### src/rtl/risc_result_tracer_pkg.sv
// Shared types for the result tracer: FSM states and the {pc, res} entry layout.
// Entry occupies 64 bits with pc in [63:32] and res in [31:0].
package risc_result_tracer_pkg;

    localparam int ENT_W = 64;

    typedef enum logic [1:0] {
        IDLE     = 2'd0,
        SEND_PC  = 2'd1,
        SEND_RES = 2'd2
    } state_t;

    typedef struct packed {
        logic [31:0] pc;
        logic [31:0] res;
    } entry_t;

endpackage

### src/rtl/risc_result_tracer_if.sv
// Two-beat 32-bit valid/ready trace stream.
// Beat 0 carries PC, beat 1 (last) carries the result.
interface risc_result_tracer_if;

    logic [31:0] out_data;
    logic        out_valid;
    logic        out_last;
    logic        out_ready;

    modport master (
        output out_data,
        output out_valid,
        output out_last,
        input  out_ready
    );

    modport slave (
        input  out_data,
        input  out_valid,
        input  out_last,
        output out_ready
    );

endinterface

### src/rtl/risc_result_tracer_fifo.sv
// Synchronous 64-bit x DEPTH FIFO with combinational flags from count.
// Caller guarantees no push when full unless a pop happens in the same cycle.
module trace_fifo
    import risc_result_tracer_pkg::*;
#(
    parameter int DEPTH = 8,
    parameter int CNT_W = 4
) (
    input  logic             clk,
    input  logic             rst_n,
    input  logic             push,
    input  logic             pop,
    input  logic [ENT_W-1:0] din,
    output logic [ENT_W-1:0] head,
    output logic [CNT_W-1:0] count,
    output logic             full,
    output logic             empty
);

    localparam int AW = $clog2(DEPTH);

    logic [ENT_W-1:0] mem [DEPTH];
    logic [AW-1:0]    wr_ptr;
    logic [AW-1:0]    rd_ptr;

    assign head  = mem[rd_ptr];
    assign full  = (count == CNT_W'(DEPTH));
    assign empty = (count == '0);

    always_ff @(posedge clk) begin
        if (push) begin
            mem[wr_ptr] <= din;
        end
    end

    always_ff @(posedge clk or negedge rst_n) begin
        if (!rst_n) begin
            wr_ptr <= '0;
            rd_ptr <= '0;
            count  <= '0;
        end else begin
            if (push) begin
                wr_ptr <= wr_ptr + 1'b1;
            end
            if (pop) begin
                rd_ptr <= rd_ptr + 1'b1;
            end
            case ({push, pop})
                2'b10:   count <= count + 1'b1;
                2'b01:   count <= count - 1'b1;
                default: count <= count;
            endcase
        end
    end

endmodule

### src/rtl/risc_result_tracer.sv
// Captures {PC, resOut} whenever the core result changes and streams each
// entry as a PC beat followed by a result beat.
module risc_result_tracer
    import risc_result_tracer_pkg::*;
#(
    parameter int DEPTH  = 8,
    parameter int CNT_W  = 4,
    parameter int DROP_W = 16
) (
    input  logic                  CLK,
    input  logic                  RST,
    input  logic                  en,
    input  logic [31:0]           PC,
    input  logic [31:0]           resOut,
    risc_result_tracer_if.master  stream,
    output logic [CNT_W-1:0]      count,
    output logic                  overflow,
    output logic [DROP_W-1:0]     drop_cnt
);

    state_t      state;
    state_t      state_nxt;
    entry_t      head;
    logic        seen;
    logic [31:0] last_res;
    logic        cap;
    logic        push;
    logic        pop;
    logic        drop;
    logic        full;
    logic        empty;

    assign cap  = en & (~seen | (resOut != last_res));
    assign pop  = (state == SEND_RES) & stream.out_ready;
    // A pop in the same cycle frees the slot the push needs.
    assign push = cap & (~full | pop);
    assign drop = cap & full & ~pop;

    trace_fifo #(
        .DEPTH (DEPTH),
        .CNT_W (CNT_W)
    ) u_fifo (
        .clk   (CLK),
        .rst_n (RST),
        .push  (push),
        .pop   (pop),
        .din   ({PC, resOut}),
        .head  (head),
        .count (count),
        .full  (full),
        .empty (empty)
    );

    always_ff @(posedge CLK or negedge RST) begin
        if (!RST) begin
            state    <= IDLE;
            seen     <= 1'b0;
            last_res <= '0;
            overflow <= 1'b0;
            drop_cnt <= '0;
        end else begin
            state <= state_nxt;
            if (cap) begin
                seen     <= 1'b1;
                last_res <= resOut;
            end
            if (drop) begin
                overflow <= 1'b1;
                if (drop_cnt != '1) begin
                    drop_cnt <= drop_cnt + 1'b1;
                end
            end
        end
    end

    always_comb begin
        state_nxt        = state;
        stream.out_valid = 1'b0;
        stream.out_last  = 1'b0;
        stream.out_data  = '0;
        unique case (state)
            IDLE: begin
                if (!empty) begin
                    state_nxt = SEND_PC;
                end
            end
            SEND_PC: begin
                stream.out_valid = 1'b1;
                stream.out_data  = head.pc;
                if (stream.out_ready) begin
                    state_nxt = SEND_RES;
                end
            end
            SEND_RES: begin
                stream.out_valid = 1'b1;
                stream.out_last  = 1'b1;
                stream.out_data  = head.res;
                if (stream.out_ready) begin
                    state_nxt = (count > CNT_W'(1)) ? SEND_PC : IDLE;
                end
            end
            default: state_nxt = IDLE;
        endcase
    end

endmodule

### src/flat_wrapper.sv
// flat-port wrapper written by rule: the top's interface ports become plain ports
module risc_result_tracer_flat import risc_result_tracer_pkg::*;
#(
    parameter int DEPTH  = 8,
    parameter int CNT_W  = 4,
    parameter int DROP_W = 16
)
  (CLK, RST, en, PC, resOut, count, overflow, drop_cnt, stream_out_data, stream_out_valid, stream_out_last, stream_out_ready);
  risc_result_tracer_if stream_i ();
  input  logic CLK;
  input  logic RST;
  input  logic en;
  input  logic [31:0] PC;
  input  logic [31:0] resOut;
  output logic [CNT_W-1:0] count;
  output logic overflow;
  output logic [DROP_W-1:0] drop_cnt;
  output wire logic [$bits(stream_i.out_data)-1:0] stream_out_data;
  output wire logic [$bits(stream_i.out_valid)-1:0] stream_out_valid;
  output wire logic [$bits(stream_i.out_last)-1:0] stream_out_last;
  input wire logic [$bits(stream_i.out_ready)-1:0] stream_out_ready;
  assign stream_out_data = stream_i.out_data;
  assign stream_out_valid = stream_i.out_valid;
  assign stream_out_last = stream_i.out_last;
  assign stream_i.out_ready = stream_out_ready;
  risc_result_tracer #(.DEPTH(DEPTH), .CNT_W(CNT_W), .DROP_W(DROP_W)) u_core (.CLK(CLK), .RST(RST), .en(en), .PC(PC), .resOut(resOut), .stream(stream_i), .count(count), .overflow(overflow), .drop_cnt(drop_cnt));
endmodule
### config.mk
export PLATFORM = ihp-sg13g2
export DESIGN_NAME = risc_result_tracer_flat
export DESIGN_NICKNAME = d
export VERILOG_FILES = /design/src/rtl/risc_result_tracer_pkg.sv /design/src/rtl/risc_result_tracer_if.sv /design/src/rtl/risc_result_tracer_fifo.sv /design/src/rtl/risc_result_tracer.sv /design/src/flat_wrapper.sv
export SDC_FILE = /design/constraint.sdc
export NUM_CORES = 1
export LEC_CHECK = 0
export ABC_CLOCK_PERIOD_IN_PS = 1400
export BUFFER_PORTS_ARGS = -buffer_cell sg13g2_buf_2
export CAP_MARGIN = 20
export CORE_MARGIN = 24
export CORE_UTILIZATION = 55
export DETAILED_ROUTE_END_ITERATION = 12
export PLACE_DENSITY = 0.78
export REMOVE_ABC_BUFFERS = 1
export SYNTH_ARGS = -nofsm -noshare
export SYNTH_HDL_FRONTEND = slang
export SYNTH_SLANG_ARGS = --single-unit
export TNS_END_PERCENT = 100
### constraint.sdc
create_clock -name CLK -period 1.4 [get_ports CLK]
set_input_delay 0.14 -clock CLK [delete_from_list [all_inputs] [get_ports CLK]]
set_output_delay 0.14 -clock CLK [all_outputs]
set_load 0.02 [all_outputs]
==> results.py, run 1 <==
metrics = {
    "synthesis": {
        "synthFlopType": "dfrbpq_1",
        "syn_area_um2": 49500,
        "yosys.area_share.simple": 0.0295,
        "synth-xor-area-share": 0.0152,
        "synth.avg_cell_area_um2": 27.9,
        "synth_comb_area_leader": "multiplexers",
        "synth-compound-area-share": 0.0136,
        "ys_ff_latch": 574,
        "synthMuxAreaShare": 0.311,
        "synth-seq-area-share": 0.568,
        "yosys.cell_types.count": 37,
        "synthCells": 1773,
        "yosys_warnings": 1,
    },
    "floorplan": {
        "num_tap_cells": 0,
        "die_h_um": 348,
        "start_util": 0.560,
        "dieArea_um2": 121000,
        "fp.dieW_um": 348,
        "core-area_um2": 88500,
        "boundaryPins": 123,
        "row_count": 78,
    },
    "drt": {
        "via_count": 17000,
        "vias_per_cell": 6.14,
        "ant_nets": 0,
        "drt-pass1-iter-count": 4,
        "drc": 0,
        "routed_wl_um": 98000,
        "drtIter0Drc": 850,
        "wl_per_cell_um": 35.5,
    },
    "sta": {
        "hold_viol": 0,
        "final.setup_skew_ns": 0.0130,
        "timing.final.crit_share": 1.32,
        "setup_viol": 595,
        "drv_fanout": 1,
        "slew_headroom": 0.868,
        "finalCriticalPeriod_ns": 1.84,
        "slew_viol_final": 0,
        "tightestPinTransition_ns": 0.331,
        "finalWorstSetupSlack_ns": -0.444,
        "clock.fmax_ghz": 0.542,
        "rsz0062_at_grt": "true",
        "whs_ns": 0.0700,
        "tns_ns": -213.70,
    },
    "layout": {
        "syn2layout_area_growth_pct": 31.8,
        "fin_util": 0.738,
        "finish.net_count": 2823,
        "drive_gt1_frac": 0.205,
        "antenna-diode-count": 0,
    },
    "power": {
        "powerDensity_nw_per_um2": 1160,
        "p_leak_uw": 2.17,
        "vdd_drop_max_mv": 10.3,
    },
    "status": {
        "status": "finished with violations",
        "violations": "max-fanout violations, negative setup slack",
    },
    "setup_path": {
        "critPathRequiredTime_ns": 1.60,
        "r2r-end": "u_core.u_fifo.mem[2][32]",
        "critPathKind": "register to register",
        "r2r_cells": 12,
        "worstPathMaxFanout": 6,
        "reg2reg_from": "u_core.last_res[2]",
        "cp_data_arrival_time_ns": 2.05,
        "r2r_slack_ns": -0.44,
        "endpoint_kind": "register",
        "crit_end": "u_core.u_fifo.mem[2][32]",
        "setup.worst_path.start": "u_core.last_res[2]",
        "start_kind": "register",
    },
    "global_routing": {
        "grt_pass1_wl_um": 142000,
        "grt-ovfl-total": 0,
        "grt_antenna_before_repair": 0,
        "grt_max_degree": 17,
        "track_usage": 0.100,
        "grt_pass1_vias": 18200,
    },
    "job": {
        "maxCapViolations": 0,
    },
    "clock_tree": {
        "insertion_delay_ns": 0.33,
        "cts_buffers": 89,
        "clock-sinks": 574,
        "cts_root_buf": "buf_16",
        "clk_pin_slew_ns": 0.03,
        "cts_tree": "built",
        "htree_levels": 4,
        "cts.path.max_buffers": 3,
    },
    "min_path": {
        "hold_path_class": "primary input to register",
    },
    "placement": {
        "hpwl_um": 67200,
        "gp_congestion": 0.492,
        "port_buffers": 122,
    },
}
worst max-delay path, stage by stage (launching register included):
cell	delay, ns
dfrbpq_2	0.19
xnor2_1	0.15
nand4_1	0.21
buf_4	0.13
nor4_2	0.09
nand3_1	0.12
buf_1	0.10
nand3_1	0.09
or3_1	0.18
buf_2	0.11
buf_8	0.09
buf_2	0.09
mux2_1	0.17
cell usage after synthesis, drive strengths merged, types with 2 or more instances:
cell / instances / share of area
a21oi: 33 / 0.0060
nor2b: 33 / 0.0060
and2: 4 / 0.00073
nor4: 6 / 0.0015
nand3: 12 / 0.0022
mux2: 580 / 0.21
xor2: 15 / 0.0044
nand2: 44 / 0.0065
nand4: 14 / 0.0031
mux4: 128 / 0.098
or3: 4 / 0.0010
nand2b: 7 / 0.0014
or2: 3 / 0.00055
dfrbpq: 574 / 0.57
inv: 10 / 0.0014
and3: 4 / 0.0010
o21ai: 36 / 0.0066
buf: 198 / 0.061
nor3: 16 / 0.0032
nand3b: 2 / 0.00051
xnor2: 37 / 0.011
nor2: 5 / 0.00073
a22oi: 2 / 0.00044
and4: 2 / 0.00059
placed cells by master, fill, tap and decap left out, types with 4 or more instances in the layout:
cell type      count
mux2_1           580
dfrbpq_1         570
tiehi            512
buf_16           206
buf_1            176
buf_2            175
mux4_1           128
buf_8             90
xnor2_1           37
o21ai_1           36
nand2_1           30
nor2b_2           24
a21oi_2           22
buf_4             19
xor2_1            15
nand2_2           14
nand4_1           14
nand3_1           12
nor3_1            12
a21oi_1           11
nor2b_1            9
inv_1              9
dlygate4sd3_1      9
nand2b_1           6
nor4_1             5
nor3_2             4
and2_1             4
nor2_1             4
and3_1             4
dfrbpq_2           4
layout make-up:
| type | count | area (µm²) |
|---|---|---|
| flip-flops and latches | 574 | 28100 |
| clock inverters | 1 | 7.26 |
| multi-input cells | 990 | 18600 |
| clock buffers | 97 | 4400 |
| inverters | 10 | 67.1 |
| fillers | 3054 | 23200 |
| tie cells | 512 | 3720 |
| repair buffers | 578 | 10400 |
power by group:
part | internal, µW | switching, µW | total, µW
clock | 10100 | 5050 | 15100
sequential | 32600 | 2960 | 35600
combinational | 16100 | 9030 | 25100
total | 58800 | 17000 | 75800
logic make-up (layout without fill, tap and decap cells):
group / Yosys count / after routing
compound gates: 73 / 73
xor+xnor: 52 / 52
buf+inv: 208 / 686
flops: 574 / 574
mux: 708 / 708
other cells: 1 / 512
simple gates: 157 / 157
sequential cells by signal, indices dropped and copies added, names as in the netlist:
register	flops
u_core.drop_cnt	16
u_core.state	2
u_core.u_fifo.mem	512
u_core.seen	1
u_core.last_res	32
u_core.u_fifo.rd_ptr	3
u_core.u_fifo.wr_ptr	3
u_core.u_fifo.count	4
u_core.overflow	1
worst min-delay path by stage:
stage / to / from / cells after the start / slack [ns]
floorplan: u_core.state[1] / stream_out_ready / 1 / 0.22
global placement: u_core.drop_cnt[11] / u_core.drop_cnt[11] / 1 / 0.28
detailed placement: u_core.drop_cnt[11] / u_core.drop_cnt[11] / 1 / 0.28
CTS: u_core.u_fifo.mem[6][32] / PC[0] / 2 / 0.004
global route: u_core.u_fifo.mem[0][44] / PC[12] / 2 / 0.003
finish: u_core.u_fifo.mem[4][44] / PC[12] / 2 / 0.07
layer usage:
layer,track usage,vias to the layer above,wire length [µm]
Metal5,0,-,2
Metal4,0.00240,2,2460
Metal3,0.155,323,40500
Metal2,0.255,8113,55000
Metal1,-,8513,-
metrics by stage:
step	power, µW	setup slack (ns)	cells	area, µm²
after floorplan	48400	-3.59	2086	50200
after global placement	55400	-0.438	2566	56100
after detailed placement	56200	-0.530	2566	56100
after CTS	74000	-0.399	2731	63700
after global routing	78300	-0.568	2762	65200
final	75800	-0.444	2762	65200
timing repair:
item	in CTS	in global routing
resized for setup	208	143
pin swaps	29	34
setup buffers	58	42
hold buffers	9	0
hold endpoints to repair	42	0
endpoints found under the setup margin	595	595
No activity file was read; power rests on OpenSTA's default activity.
==> run 2, diff against run 1 <==
--- a/config.mk
+++ b/config.mk
@@ -6,12 +6,12 @@
 export NUM_CORES = 1
 export LEC_CHECK = 0
 export ABC_CLOCK_PERIOD_IN_PS = 1400
-export BUFFER_PORTS_ARGS = -buffer_cell sg13g2_buf_2
 export CAP_MARGIN = 20
 export CORE_MARGIN = 24
 export CORE_UTILIZATION = 55
 export DETAILED_ROUTE_END_ITERATION = 12
-export PLACE_DENSITY = 0.78
+export DONT_BUFFER_PORTS = 1
+export PLACE_DENSITY = 0.77
 export REMOVE_ABC_BUFFERS = 1
 export SYNTH_ARGS = -nofsm -noshare
 export SYNTH_HDL_FRONTEND = slang
==> results.py, run 2 (synthesized netlist as in run 1, its figures left out) <==
metrics = {
    "status": {
        "status": "finished with violations",
        "violations": "negative hold slack, max-fanout violations, negative setup slack",
    },
    "sta": {
        "slew_headroom": 0.861,
        "timing.final.crit_share": 1.31,
        "clock.fmax_ghz": 0.546,
        "tns_ns": -201.34,
        "tightestPinTransition_ns": 0.349,
        "slew_viol_final": 0,
        "drv_fanout": 3,
        "setup_viol": 595,
        "whs_ns": -0.0431,
        "finalWorstSetupSlack_ns": -0.431,
        "hold_viol": 61,
        "final.setup_skew_ns": 0.00885,
        "rsz0062_at_grt": "true",
        "finalCriticalPeriod_ns": 1.83,
    },
    "layout": {
        "reg_top3": "u_core.u_fifo.mem (512), u_core.last_res (32), u_core.drop_cnt (16)",
        "finish.net_count": 2720,
        "regMostFlops": "u_core.u_fifo.mem",
        "largest_reg_flops": 512,
        "syn2layout_area_growth_pct": 30.6,
        "stdcell_count": 2672,
        "fin_util": 0.731,
        "final_cell_mix": "580 x mux2_1, 568 x dfrbpq_1, 512 x tiehi, 205 x buf_16, 153 x buf_1",
        "layout_commonest_cell": "mux2_1",
        "drive_gt1_frac": 0.166,
    },
    "floorplan": {
        "core-area_um2": 88500,
        "die_h_um": 348,
        "boundaryPins": 123,
        "start_util": 0.560,
        "row_count": 78,
        "dieArea_um2": 121000,
        "num_tap_cells": 0,
        "fp.dieW_um": 348,
    },
    "setup_path": {
        "critPathRequiredTime_ns": 1.60,
        "start_kind": "register",
        "path_buf_inv": 4,
        "slowest_delay_ns": 0.21,
        "endpoint_kind": "register",
        "critPathKind": "register to register",
        "reg2reg_from": "u_core.last_res[5]",
        "cp_data_arrival_time_ns": 2.03,
        "worstPathMaxFanout": 8,
        "worstPathCellList": "xnor2_1 > nand4_1 > nor4_2 > nand3_1 > buf_2 > nand3_1 > buf_2 > or3_1 > buf_8 > buf_16 > mux2_1",
        "r2r_cells": 11,
        "critical-path-slowest-cell": "nand4_1",
        "r2r-end": "u_core.u_fifo.mem[2][46]",
        "r2r_slack_ns": -0.43,
        "crit_family": "simple AND/OR/NAND/NOR gates",
    },
    "job": {
        "maxCapViolations": 0,
    },
    "clock_tree": {
        "cts_root_buf": "buf_16",
        "clk_pin_slew_ns": 0.02,
        "cts.path.max_buffers": 3,
        "cts_tree": "built",
        "insertion_delay_ns": 0.32,
        "htree_levels": 4,
        "cts_buffers": 89,
        "clock-sinks": 574,
    },
    "global_routing": {
        "track_usage": 0.0960,
        "grt_antenna_before_repair": 2,
        "grt-ovfl-total": 0,
        "grt_pass1_wl_um": 136000,
        "grt_max_degree": 63,
        "grt_pass1_vias": 17500,
    },
    "drt": {
        "drt-pass1-iter-count": 4,
        "via_count": 16300,
        "wl_per_cell_um": 35.7,
        "ant_nets": 0,
        "drc": 0,
        "vias_per_cell": 6.11,
        "routed_wl_um": 95300,
        "drtIter0Drc": 825,
    },
    "power": {
        "powerDensity_nw_per_um2": 1150,
        "vdd_drop_max_mv": 15.5,
        "p_leak_uw": 2.20,
    },
    "placement": {
        "place_ws_ns": -0.411,
        "gp_congestion": 0.486,
        "dp_cells": 2382,
        "port_buffers": 0,
        "hpwl_um": 62500,
    },
    "min_path": {
        "hold_path_class": "primary input to async pin",
    },
}
-- run 2: cell count changes in the layout (fill, tap and decap cells not counted), moves of 3 or more --
cell           change
nor3_1             -9
buf_8             -19
a21oi_2            -3
a21oi_1            +3
nor4_1             -5
nor4_2             +5
buf_2            -127
buf_1             -23
buf_4              +9
antennanp         +13
nor3_2             +9
dlygate4sd3_1     +58
-- run 2: what timing repair did --
item                                    4_1_cts  5_1_grt
endpoints found under the hold margin       547       19
setup buffers                                37       49
gates resized for setup                     140      199
hold buffers                                 64        3
endpoints found under the setup margin      593      595
pin swaps                                    14       43
-- run 2: metrics by stage --
step	power, µW	area, µm²	hold WS [ns]
final	74700	64700	-0.0431
after global routing	77200	64600	0.0411
after CTS	72500	62000	-0.0858
after detailed placement	55600	54600	0.238
after global placement	55000	54600	0.233
after floorplan	48400	50200	0.222
-- run 2: metal layers --
metal,up-vias,track usage,wire length [µm]
Metal1,8301,-,-
Metal2,7771,0.235,52600
Metal3,249,0.155,41000
Metal4,2,0.000904,1630
Metal5,-,0,50
-- run 2: worst max path at each step --
stage / from / to / slack, ns / cells after the start
2_1_floorplan: u_core.u_fifo.rd_ptr[0] / stream_out_data[0] / -3.59 / 4
3_3_place_gp: u_core.last_res[19] / u_core.u_fifo.mem[3][11] / -0.36 / 10
3_5_place_dp: u_core.last_res[19] / u_core.u_fifo.mem[1][57] / -0.41 / 9
4_1_cts: u_core.last_res[9] / u_core.u_fifo.mem[4][7] / -0.30 / 9
5_1_grt: u_core.last_res[25] / u_core.u_fifo.mem[2][39] / -0.57 / 11
6_report: u_core.last_res[5] / u_core.u_fifo.mem[2][46] / -0.43 / 11
-- run 2: cell type report --
type | count | area [µm²]
diodes | 13 | 70.8
clock buffers | 97 | 4400
clock inverters | 1 | 7.26
fillers | 3059 | 23800
inverters | 10 | 67.1
multi-input cells | 990 | 18700
flip-flops and latches | 574 | 28100
tie cells | 512 | 3720
repair buffers | 475 | 9620
-- run 2: power breakdown --
part / internal [µW] / switching, µW
Combinational: 15600 / 8510
Clock: 10100 / 5000
Sequential: 32600 / 2860
Total: 58300 / 16400
==> run 3, diff against run 2 <==
--- a/config.mk
+++ b/config.mk
@@ -9,6 +9,7 @@
 export CAP_MARGIN = 20
 export CORE_MARGIN = 24
 export CORE_UTILIZATION = 55
+export CTS_BUF_LIST = sg13g2_buf_8
 export DETAILED_ROUTE_END_ITERATION = 12
 export DONT_BUFFER_PORTS = 1
 export PLACE_DENSITY = 0.77
==> results.py, run 3 (synthesized netlist as in run 1, its figures left out) <==
metrics = {
    "floorplan": {
        "fp.dieW_um": 348,
        "die_h_um": 348,
        "boundaryPins": 123,
        "row_count": 78,
        "num_tap_cells": 0,
        "core-area_um2": 88500,
        "dieArea_um2": 121000,
        "start_util": 0.560,
    },
    "sta": {
        "tns_ns": -185.66,
        "finalWorstSetupSlack_ns": -0.408,
        "slew_headroom": 0.734,
        "final.setup_skew_ns": 0.0117,
        "whs_ns": -0.0902,
        "tightestPinTransition_ns": 0.667,
        "setup_viol": 595,
        "clock.fmax_ghz": 0.553,
        "timing.final.crit_share": 1.29,
        "finalCriticalPeriod_ns": 1.81,
        "hold_viol": 9,
        "drv_fanout": 3,
        "rsz0062_at_grt": "true",
        "slew_viol_final": 0,
    },
    "job": {
        "maxCapViolations": 0,
    },
    "drt": {
        "routed_wl_um": 92800,
        "drtIter0Drc": 731,
        "drc": 0,
        "via_count": 16100,
        "wl_per_cell_um": 34.9,
        "ant_nets": 0,
        "drt-pass1-iter-count": 4,
        "vias_per_cell": 6.06,
    },
    "clock_tree": {
        "cts_root_buf": "buf_8",
        "htree_levels": 4,
        "cts_tree": "built",
        "cts.path.max_buffers": 3,
        "cts_buffers": 89,
        "clk_pin_slew_ns": 0.03,
        "clock-sinks": 574,
        "insertion_delay_ns": 0.36,
    },
    "global_routing": {
        "grt_pass1_vias": 17400,
        "track_usage": 0.0954,
        "grt_antenna_before_repair": 1,
        "grt_max_degree": 63,
        "grt-ovfl-total": 0,
        "grt_pass1_wl_um": 135000,
    },
    "layout": {
        "finish.net_count": 2713,
        "layout_commonest_cell": "mux2_1",
        "largest_reg_flops": 512,
        "reg_top3": "u_core.u_fifo.mem (512), u_core.last_res (32), u_core.drop_cnt (16)",
        "fin_util": 0.705,
        "drive_gt1_frac": 0.160,
        "syn2layout_area_growth_pct": 25.9,
        "final_area_um2": 62300,
        "regMostFlops": "u_core.u_fifo.mem",
        "final_cell_mix": "580 x mux2_1, 568 x dfrbpq_1, 512 x tiehi, 169 x buf_8, 149 x buf_1",
    },
    "setup_path": {
        "reg2reg_from": "u_core.last_res[25]",
        "r2r_slack_ns": -0.41,
        "crit_end": "u_core.u_fifo.mem[2][46]",
        "cp_data_arrival_time_ns": 2.05,
        "worstPathMaxFanout": 8,
        "r2r-end": "u_core.u_fifo.mem[2][46]",
        "slowest_delay_ns": 0.23,
        "setup.worst_path.start": "u_core.last_res[25]",
        "crit_family": "simple AND/OR/NAND/NOR gates",
        "path_depth": 10,
        "start_kind": "register",
        "critPathKind": "register to register",
        "r2r_cells": 10,
        "critical-path-slowest-cell": "nand4_1",
        "path_buf_inv": 3,
        "endpoint_kind": "register",
        "critPathRequiredTime_ns": 1.64,
        "crit_top_cell": "nand3_1",
        "worstPathCellList": "xnor2_1 > nand4_1 > nor4_2 > nand3_1 > nand3_1 > buf_1 > or3_1 > buf_8 > buf_16 > mux2_1",
    },
    "placement": {
        "hpwl_um": 62500,
        "dpl_cell_area_um2": 54600,
        "port_buffers": 0,
        "gp_congestion": 0.486,
    },
    "power": {
        "power.total_uw": 68400,
        "vdd_drop_max_mv": 13.1,
        "p_leak_uw": 2.25,
        "powerDensity_nw_per_um2": 1100,
    },
    "status": {
        "violations": "negative hold slack, max-fanout violations, negative setup slack",
        "status": "finished with violations",
    },
    "min_path": {
        "hold_path_class": "primary input to register",
    },
}
[run 3: cell types whose count changed in the layout (fill, tap and decap cells not counted)]
cell,delta
nor4_2,-1
nor4_1,+1
a21oi_1,+2
nor2b_1,+5
buf_8,+98
nor3_2,-3
dlygate4sd3_1,+2
buf_2,-3
buf_1,-4
nor3_1,+3
antennanp,-7
a21oi_2,-2
buf_16,-100
nor2b_2,-5
[run 3: worst min path at each step]
stage	startpoint	end	slack (ns)	cells past startpoint
after floorplan	stream_out_ready	u_core.state[1]	0.22	1
after global placement	stream_out_ready	u_core.state[1]	0.23	1
after detailed placement	stream_out_ready	u_core.state[1]	0.24	1
after CTS	PC[3]	u_core.u_fifo.mem[3][35]	-0.12	1
after global routing	resOut[22]	u_core.u_fifo.mem[5][22]	-0.14	1
final	resOut[22]	u_core.u_fifo.mem[2][22]	-0.09	1
[run 3: per-stage QoR]
stage	instances	worst slack, ns
2_1_floorplan	2086	-3.59
3_3_place_gp	2382	-0.357
3_5_place_dp	2382	-0.411
4_1_cts	2585	-0.310
5_1_grt	2652	-0.492
6_report	2658	-0.408
[run 3: what timing repair did]
item,CTS,global route
hold buffers,66,4
setup endpoints to repair,593,595
hold endpoints to repair,548,23
pin swaps,22,39
gates resized for setup,180,129
setup buffers,39,34
[run 3: report_power, final]
group / total, µW / internal, µW / switching, µW
combinational: 23800 / 15400 / 8380
clock: 9210 / 5100 / 4110
sequential: 35400 / 32600 / 2780
total: 68400 / 53100 / 15300
[run 3: routing by layer]
layer	wire, µm	global-route usage	vias up	share of wire
Metal5	123	0	-	0.0013
Metal4	1500	0.000348	6	0.016
Metal3	40600	0.155	215	0.44
Metal2	50500	0.234	7620	0.54
Metal1	-	-	8276	-
[run 3: layout make-up]
type | count | area [µm²]
multi-input combinational | 990 | 18600
clock inverter | 1 | 7.26
fill | 3317 | 26100
inverter | 10 | 67.1
antenna | 6 | 32.7
clock buffer | 97 | 2290
tie | 512 | 3720
timing repair buffer | 468 | 9480
sequential | 574 | 28100
